==> src/rtl/stack_cpu_controller.sv <==
// Multicycle control FSM for the 8-bit stack CPU: decodes op/Zero into per-cycle datapath
// controls. Moore outputs from state; only PCWrite in JZ_TEST looks at Zero.
module stack_cpu_controller #(
  parameter int STATE_W = 4
) (
  input  logic               clk,
  input  logic               rst,
  input  logic [2:0]         op,
  input  logic               Zero,
  output logic               PCWrite,
  output logic               IRWrite,
  output logic               MemWrite,
  output logic               LoadA,
  output logic               LoadB,
  output logic               Push,
  output logic               Pop,
  output logic               Tos,
  output logic               AdrSrc,
  output logic               RegWrite,
  output logic [1:0]         ResultSrc,
  output logic [1:0]         ALUSrcA,
  output logic [1:0]         ALUSrcB,
  output logic [2:0]         ALUControl,
  output logic [STATE_W-1:0] state
);

  typedef enum logic [STATE_W-1:0] {
    S_FETCH    = STATE_W'(0),
    S_DECODE   = STATE_W'(1),
    S_POP_B    = STATE_W'(2),
    S_POP_A    = STATE_W'(3),
    S_EXEC     = STATE_W'(4),
    S_PUSH_RES = STATE_W'(5),
    S_MEM_RD   = STATE_W'(6),
    S_PUSH_MEM = STATE_W'(7),
    S_MEM_WR   = STATE_W'(8),
    S_JMP      = STATE_W'(9),
    S_PEEK     = STATE_W'(10),
    S_JZ_TEST  = STATE_W'(11)
  } state_t;

  state_t     r_state;
  state_t     w_next;
  logic [2:0] r_op;

  // op is only trusted in DECODE and POP_B; EXEC uses the copy taken there.
  always_ff @(posedge clk) begin
    if (rst) begin
      r_state <= S_FETCH;
      r_op    <= 3'b000;
    end else begin
      r_state <= w_next;
      if (r_state == S_DECODE || r_state == S_POP_B) r_op <= op;
    end
  end

  always_comb begin
    w_next     = S_FETCH;
    PCWrite    = 1'b0;
    IRWrite    = 1'b0;
    MemWrite   = 1'b0;
    LoadA      = 1'b0;
    LoadB      = 1'b0;
    Push       = 1'b0;
    Pop        = 1'b0;
    Tos        = 1'b0;
    AdrSrc     = 1'b0;
    RegWrite   = 1'b0;
    ResultSrc  = 2'b00;
    ALUSrcA    = 2'b00;
    ALUSrcB    = 2'b00;
    ALUControl = 3'b000;
    case (r_state)
      S_FETCH: begin
        // PC - 8'hFF == PC + 1
        IRWrite    = 1'b1;
        ALUSrcB    = 2'b10;
        ALUControl = 3'b001;
        ResultSrc  = 2'b10;
        PCWrite    = 1'b1;
        w_next     = S_DECODE;
      end
      S_DECODE: begin
        case (op)
          3'b011:  w_next = S_POP_A;
          3'b100:  w_next = S_MEM_RD;
          3'b110:  w_next = S_JMP;
          3'b111:  w_next = S_PEEK;
          default: w_next = S_POP_B;
        endcase
      end
      S_POP_B: begin
        Pop   = 1'b1;
        LoadB = 1'b1;
        if (op == 3'b101)     w_next = S_MEM_WR;
        else if (op <= 3'b010) w_next = S_POP_A;
        else                  w_next = S_FETCH;
      end
      S_POP_A: begin
        Pop    = 1'b1;
        LoadA  = 1'b1;
        w_next = S_EXEC;
      end
      S_EXEC: begin
        ALUSrcA    = 2'b10;
        ALUControl = r_op;
        w_next     = S_PUSH_RES;
      end
      S_PUSH_RES: begin
        Push = 1'b1;
      end
      S_MEM_RD: begin
        ResultSrc = 2'b11;
        AdrSrc    = 1'b1;
        w_next    = S_PUSH_MEM;
      end
      S_PUSH_MEM: begin
        ResultSrc = 2'b01;
        Push      = 1'b1;
      end
      S_MEM_WR: begin
        ResultSrc = 2'b11;
        AdrSrc    = 1'b1;
        MemWrite  = 1'b1;
      end
      S_JMP: begin
        ResultSrc = 2'b11;
        PCWrite   = 1'b1;
      end
      S_PEEK: begin
        Tos    = 1'b1;
        LoadA  = 1'b1;
        w_next = S_JZ_TEST;
      end
      S_JZ_TEST: begin
        ALUSrcA    = 2'b10;
        ALUSrcB    = 2'b10;
        ALUControl = 3'b010;
        ResultSrc  = 2'b11;
        PCWrite    = Zero;
      end
      default: w_next = S_FETCH;
    endcase

    // Reset cycle must never disturb stack, PC or memory.
    if (rst) begin
      PCWrite    = 1'b0;
      IRWrite    = 1'b0;
      MemWrite   = 1'b0;
      LoadA      = 1'b0;
      LoadB      = 1'b0;
      Push       = 1'b0;
      Pop        = 1'b0;
      Tos        = 1'b0;
      AdrSrc     = 1'b0;
      ResultSrc  = 2'b00;
      ALUSrcA    = 2'b00;
      ALUSrcB    = 2'b00;
      ALUControl = 3'b000;
    end
  end

  assign state = r_state;

endmodule

==> config.mk <==
export PLATFORM = asap7
export DESIGN_NAME = stack_cpu_controller
export DESIGN_NICKNAME = d
export VERILOG_FILES = /design/src/rtl/stack_cpu_controller.sv
export SDC_FILE = /design/constraint.sdc
export NUM_CORES = 1
export LEC_CHECK = 0
export ABC_CLOCK_PERIOD_IN_PS = 185
export CELL_PAD_IN_SITES_DETAIL_PLACEMENT = 1
export CELL_PAD_IN_SITES_GLOBAL_PLACEMENT = 1
export CORE_MARGIN = 1
export CORE_UTILIZATION = 41
export CORNER = TC
export DETAILED_ROUTE_END_ITERATION = 12
export DONT_BUFFER_PORTS = 1
export GPL_TIMING_DRIVEN = 0
export PLACE_DENSITY_LB_ADDON = 0.1
export SKIP_CTS_REPAIR_TIMING = 1
export SLEW_MARGIN = 20
export SYNTH_ARGS = -nofsm -noshare
export SYNTH_HDL_FRONTEND = slang
export SYNTH_SLANG_ARGS = --single-unit
==> constraint.sdc <==
# times in ps, capacitances in fF
create_clock -name clk -period 185 [get_ports clk]
set_input_delay 9.25 -clock clk [delete_from_list [all_inputs] [get_ports clk]]
set_output_delay 9.25 -clock clk [all_outputs]
set_load 1 [all_outputs]
==> metrics.txt, run 1 <==
Sink Count=7; CTS tree=built; DRT M2 WL=99 um; Static Leakage=0.0153 uW; cell area after synthesis=10.6 um2; Placer Congestion=0.483; min Tclk post-route=219 ps; n_diodes=0; Mean Syn Cell Area=0.114 um2; first-pass GRT wire length=376 um; WL M3=117 um; Yosys warnings=1; row count=18; PD cells=17,200 nW/um2; Setup crit start kind=flop; fin util=57.2%; htree depth=1; status=finished, violations left; drt initial violations=34; I/O Buffers=0; residual DRC count=0; total CTS buffers=3; Post-synth top flop=DFFHQNx1; drt first pass iters=3; synth cell count leaders=OA211x2, AND3x1, NAND2x1, OA21x2; fin. max-slew vios=0; vias per cell=6.21; final setup margin=-34.3 ps; worst-skew pair later-pin latency=37 ps; Final setup violation count=22; final std cells w/o fill=149; Clock Pin Slew Worst Setup and Hold Paths=15 ps; maximum clock path buffer count=2; dpl ws=-14.3 ps; Final period util=119%; # IOs=29; unrepaired setup endpoints after global routing=yes; final wirelength=258 um; sequential share of the synthesized area=19.2%; DIE AREA=50.2 um2; Pwr Total=240 uW; Max Cap Viol=0; hpwl dp=188 um; final clock skew=1.62 ps; failing checks=negative setup slack; remaining global-route overflow=0; Max Fclk=4560 MHz; Synth Instances=93; ratio of cells with drive above 1 in the final layout=60.2%; die height=7.09 um; count leader, synth=OA211x2; Fin Hold WS=3.72 ps; FF+latch area=2.06 um2; worst hold path class=in -> reg; ranking of synthesized cells by area=DFFHQNx1, OA211x2, OA21x2; Synth Register Bits=7; CP Capture Type=output port; Fill cells=198; routed wl M4=24 um; area grow syn2layout=31.6%; largest net degree at the start of global routing=11; Yosys top cell area share=19.2%; Yosys cell types=28; Worst Path Max Fanout=8; total number of vias=925; ANT nets after route=0; slew margin rel.=83.3%; vias in the first global route=848; R2R Setup Slk=-21 ps; CTS Root Cell=BUFx2; final hold violation count=0; placed insts=131; DIE WIDTH=7.09 um; GRT Overall Usage=5.90%; dominant cell type by area after synthesis=DFFHQNx1; starting density of the core=43.5%; nets@finish=120; multi-input logic area=7.09 um2; Slew @ Worst Pin=53.5 ps; critical path arrival=210 ps; core area=24.4 um2; maximum VDD drop=5.61 mV; critical path class=reg -> out; WL per Instance=1.73 um; WP data required=176 ps; FFs w/ async S/R, synth=0%
==> logic make-up (layout without fill, tap and decap cells) <==
logic type / after synthesis / after routing / synth area share (%)
compound gates: 25 / 25 / 25.8
other cells: 1 / 3 / 0.412
xor+xnor: 3 / 3 / 4.53
simple gates: 35 / 35 / 32.4
buf+inv: 22 / 40 / 17.6
flops: 7 / 7 / 19.2
==> layout make-up <==
class	instances	area share [%]
Clock buffer	4	2.09
Sequential cell	7	14.7
Buffer	10	8.56
Tie cell	3	0.939
Tap cell	36	7.52
Timing Repair Buffer	14	10.0
Inverter	12	5.43
Multi-Input combinational cell	63	50.7
==> report_power, final <==
part           internal (uW)  leakage [uW]  switching [uW]
Combinational           70.1        0.0134            60.6
Clock                   21.7      0.000273            17.1
Sequential              61.8       0.00162            9.09
==> per-layer routing <==
metal | share of wire (%) | global-route usage (%) | up-vias
M1 | - | - | 355
M2 | 38 | 12.1 | 498
M3 | 45 | 11.5 | 52
M4 | 9.3 | 2.67 | 20
M5 | 6.2 | 2.65 | 0
M6 | 0 | 0 | 0
M7 | 0 | 0 | -
==> worst paths after layout <==
kind / depth (start not counted) / startpoint / endpoint
worst min register to register: 2 / r_op[2] / r_op[2]
worst max-delay path: 5 / state[3] / ALUControl[1]
worst max register to register: 6 / state[2] / state[3]
worst min-delay path: 2 / op[0] / r_op[0]
==> critical path, stage by stage, from the launching register on <==
cell	delay, ps
DFFHQNx1	60
BUFx6f	27
INVx8	11
OR3x1	32
OR2x2	25
AOI21x1	13
==> registers in the layout, indices dropped and copies added (netlist names) <==
| name | cells |
|---|---|
| state | 4 |
| r_op | 3 |
==> per-stage QoR <==
| step | instance area, um2 | TNS, ps |
|---|---|---|
| after floorplan | 10.8 | -2.91 |
| after global placement | 11.9 | -26.7 |
| after CTS | 12.2 | -429 |
| after global routing | 14.0 | -600 |
| final | 14.0 | -485 |
| after detailed placement | 11.9 | -32.2 |
==> placed cells by master (no fill, tap or decap), types with 3 or more instances in the layout <==
master | netlist | final
AO21x1 | 5 | 5
BUFx2 | 4 | 12
BUFx3 | 1 | 6
BUFx6f | 4 | 9
TIELOx1 | 1 | 3
AND3x1 | 8 | 6
INVx1 | 7 | 7
NAND2x1 | 8 | 6
AND2x4 | 1 | 3
DFFHQNx1 | 7 | 6
OA21x2 | 8 | 8
OR3x1 | 5 | 5
XOR2x2 | 3 | 3
OA211x2 | 9 | 9
(Power assumes the default switching activity.)
==> run 2, diff against run 1 <==
- SETUP_SLACK_MARGIN: not set -> 40.0
==> metrics.txt, run 2 (synthesis results as in run 1) <==
M2 global-route usage=11.5%; status=finished, violations left; residual DRC count=0; gr busiest metal=M3; final wirelength=253 um; Hold Path Origin=op[0]; min Tclk post-route=217 ps; Comb power frac=53.3%; final std cells w/o fill=146; unrepaired setup endpoints after global routing=yes; maximum VDD drop=7.34 mV; critical path class=reg -> out; hold depth=2; number of flip-flops under the largest register name=4; starting density of the core=43.5%; placed instance area=12.0 um2; total CTS buffers=3; final setup margin=-32.2 ps; CTS tree=built; Worst Path Max Fanout=8; setup_tns=-466 ps; slew margin rel.=83.4%; critical path arrival=208 ps; Max Fclk=4600 MHz; Max Cap Viol=0; dpl ws=-8.00 ps; Worst path max stage delay=71 ps; slowest cell on the critical path=DFFHQNx1; CP top delay family=flip-flops; total number of vias=892; Worst R2R Start=state[3]; I/O Buffers=0; Hold Path Sink=r_op[0]; DIE WIDTH=7.09 um; DIE AREA=50.2 um2; Static Leakage=0.0143 uW; vias in the first global route=829; commonest non-fill, non-tap cell in the layout=BUFx2; hpwl dp=186 um; area grow syn2layout=27.6%; Setup crit start kind=flop; Final setup violation count=21; grt M4 use=2.09%; crit-path cells=BUFx6f -> AND3x2 -> OA211x2; share of total power in the clock network=16.9%; Critical R2R Capture=state[3]; placed insts=131; GRT M3 Usage=12.1%; PD cells=17,500 nW/um2; failing checks=negative setup slack; switching part of the total power=36.2%; Slew @ Worst Pin=53.1 ps; fin area=13.5 um2; GRT Overall Usage=6.06%; P_sw=85.7 uW; CP Buf/Inv Count=1; row count=18; CTS Root Cell=BUFx2; remaining global-route overflow=0; htree depth=1; R2R Setup Slk=-28 ps; first-pass GRT wire length=381 um; worst-skew pair later-pin latency=38 ps; die height=7.09 um; sequential power share=29.8%; most frequent cells in the layout=BUFx2, OA211x2, OA21x2, BUFx6f, INVx1; Fin Hold WS=3.09 ps; Worst Reg-to-Reg Cells=6; final hold violation count=0; Sink Count=7; final clock skew=1.61 ps; vias per cell=6.11; ANT nets after route=0; WL per Instance=1.73 um; internal power=151 uW; CP Capture Type=output port; core area=24.4 um2; WP data required=176 ps; drt first pass iters=2; maximum clock path buffer count=2; # IOs=29; Final period util=117%; n_diodes=0; nets@finish=117; worst hold path class=in -> reg; Placer Congestion=0.475; Clock Pin Slew Worst Setup and Hold Paths=16 ps; fin. max-slew vios=0; largest net degree at the start of global routing=11; ratio of cells with drive above 1 in the final layout=58.2%; drt initial violations=35
[run 2: metrics by stage]
step,power [uW],util (%)
2_1_floorplan,172,-
3_3_place_gp,183,49.0
3_5_place_dp,184,49.0
4_1_cts,222,50.2
5_1_grt,245,55.5
6_report,237,55.5
[run 2: worst max-delay path by stage]
stage | start | end | slack, ps | cells past startpoint
floorplan | state[0] | state[3] | -2 | 4
global placement | state[0] | state[0] | -8 | 4
detailed placement | state[0] | state[0] | -8 | 4
CTS | state[3] | ALUControl[1] | -38 | 5
global route | state[1] | ALUControl[0] | -38 | 3
finish | state[1] | ALUControl[0] | -32 | 3
[run 2: power by group through the flow]
stage	logic, uW	clock network, uW	registers, uW
floorplan	102	0	70.3
global placement	112	0	71.4
detailed placement	113	0	71.3
CTS	113	39.3	69.9
global route	133	41.5	71.1
finish	126	40.0	70.4
[run 2: metal layers]
metal / share of wire [%] / wire [um]
M2: 36 / 92
M3: 46 / 117
M4: 7.9 / 20
M5: 8.7 / 22
M6: 0 / 0
M7: 0 / 0
[run 2: layout make-up]
type,instances,area (um2)
fill,197,10.9
multi-input combinational,63,7.03
sequential,7,2.06
buffer,10,1.20
timing repair buffer,11,1.06
tap,36,1.05
inverter,12,0.729
clock buffer,4,0.292
tie,3,0.131
==> run 3, diff against run 2 <==
- CORE_MARGIN: 1 -> 1.5
==> metrics.txt, run 3 (synthesis results as in run 1) <==
final clock skew=1.67 ps; largest net degree at the start of global routing=11; placed instance area=12.0 um2; Worst R2R Start=state[2]; residual DRC count=0; Placer Congestion=0.476; hold depth=2; hpwl dp=206 um; ratio of cells with drive above 1 in the final layout=60.2%; drt first pass iters=2; worst hold path class=in -> reg; routed wl M4=26 um; DIE AREA=65.4 um2; maximum VDD drop=4.95 mV; commonest non-fill, non-tap cell in the layout=BUFx2; row count=18; Final period util=117%; Fin Hold WS=5.08 ps; critical path arrival=207 ps; GRT Overall Usage=4.89%; first-pass GRT wire length=414 um; slew margin rel.=86.0%; WL M3=136 um; placed insts=131; drt initial violations=19; core area=24.7 um2; Critical R2R Capture=state[3]; worst-skew pair later-pin latency=37 ps; final wirelength=278 um; failing checks=negative setup slack; Final setup violation count=22; I/O Buffers=0; WL per Instance=1.87 um; Hold Path Sink=r_op[0]; CP Capture Type=output port; fin. max-slew vios=0; setup_tns=-475 ps; fin area=14.1 um2; dpl ws=-9.64 ps; final std cells w/o fill=149; total CTS buffers=3; most frequent cells in the layout=BUFx2, BUFx6f, OA211x2, OA21x2; remaining global-route overflow=0; area grow syn2layout=32.4%; # IOs=29; starting density of the core=43.0%; Setup crit start kind=flop; PD cells=17,400 nW/um2; Hold Path Origin=op[0]; ANT nets after route=0; WP data required=176 ps; vias in the first global route=836; Clock Pin Slew Worst Setup and Hold Paths=15 ps; htree depth=1; n_diodes=0; DRT M2 WL=97 um; CTS tree=built; Max Fclk=4610 MHz; Sink Count=7; min Tclk post-route=217 ps; total number of vias=878; Slew @ Worst Pin=44.8 ps; critical path class=reg -> out; final hold violation count=0; R2R Setup Slk=-24 ps; Static Leakage=0.0157 uW; vias per cell=5.89; top layer in use=M5; number of flip-flops under the largest register name=4; maximum clock path buffer count=2; die height=8.09 um; nets@finish=120; status=finished, violations left; unrepaired setup endpoints after global routing=yes; Max Cap Viol=0; CTS Root Cell=BUFx2; DIE WIDTH=8.09 um; final setup margin=-31.7 ps; Worst Path Max Fanout=5; Worst Reg-to-Reg Cells=6
run 3: worst max path at each step:
stage	startpoint	endpoint	slack (ps)
floorplan	state[0]	state[3]	-2
global placement	state[0]	state[0]	-10
detailed placement	state[0]	state[0]	-10
CTS	state[3]	ALUControl[1]	-38
global route	state[3]	ALUControl[1]	-39
finish	state[3]	ALUControl[0]	-32
run 3: critical path, cell delays in order, from the launching register on:
cell      delay (ps)
DFFHQNx1          60
BUFx6f            27
BUFx6f            19
AND3x2            34
OA211x2           30
run 3: power by group:
| group | switching [uW] | total [uW] | internal (uW) |
|---|---|---|---|
| Clock | 15.9 | 37.7 | 21.7 |
| Combinational | 60.9 | 135 | 73.7 |
| Sequential | 9.98 | 72.1 | 62.1 |
| Total | 86.9 | 244 | 158 |
run 3: cell type report:
type,instances,area [um2]
Tap cell,36,1.05
Tie cell,3,0.131
Clock buffer,4,0.292
Buffer,10,1.31
Timing Repair Buffer,14,1.47
Inverter,12,0.758
Sequential cell,7,2.07
Fill cell,191,10.6
Multi-Input combinational cell,63,6.97
run 3: through the flow:
step | util (%) | total power (uW)
finish | 57.0 | 244
global placement | 48.5 | 183
detailed placement | 48.5 | 184
global route | 57.0 | 255
CTS | 49.7 | 222
floorplan | - | 172
run 3: routing by layer:
layer	global-route usage, %	vias up
M3	9.74	44
M6	0	0
M4	1.66	17
M1	-	355
M2	9.73	462
M5	2.69	0
M7	0	-
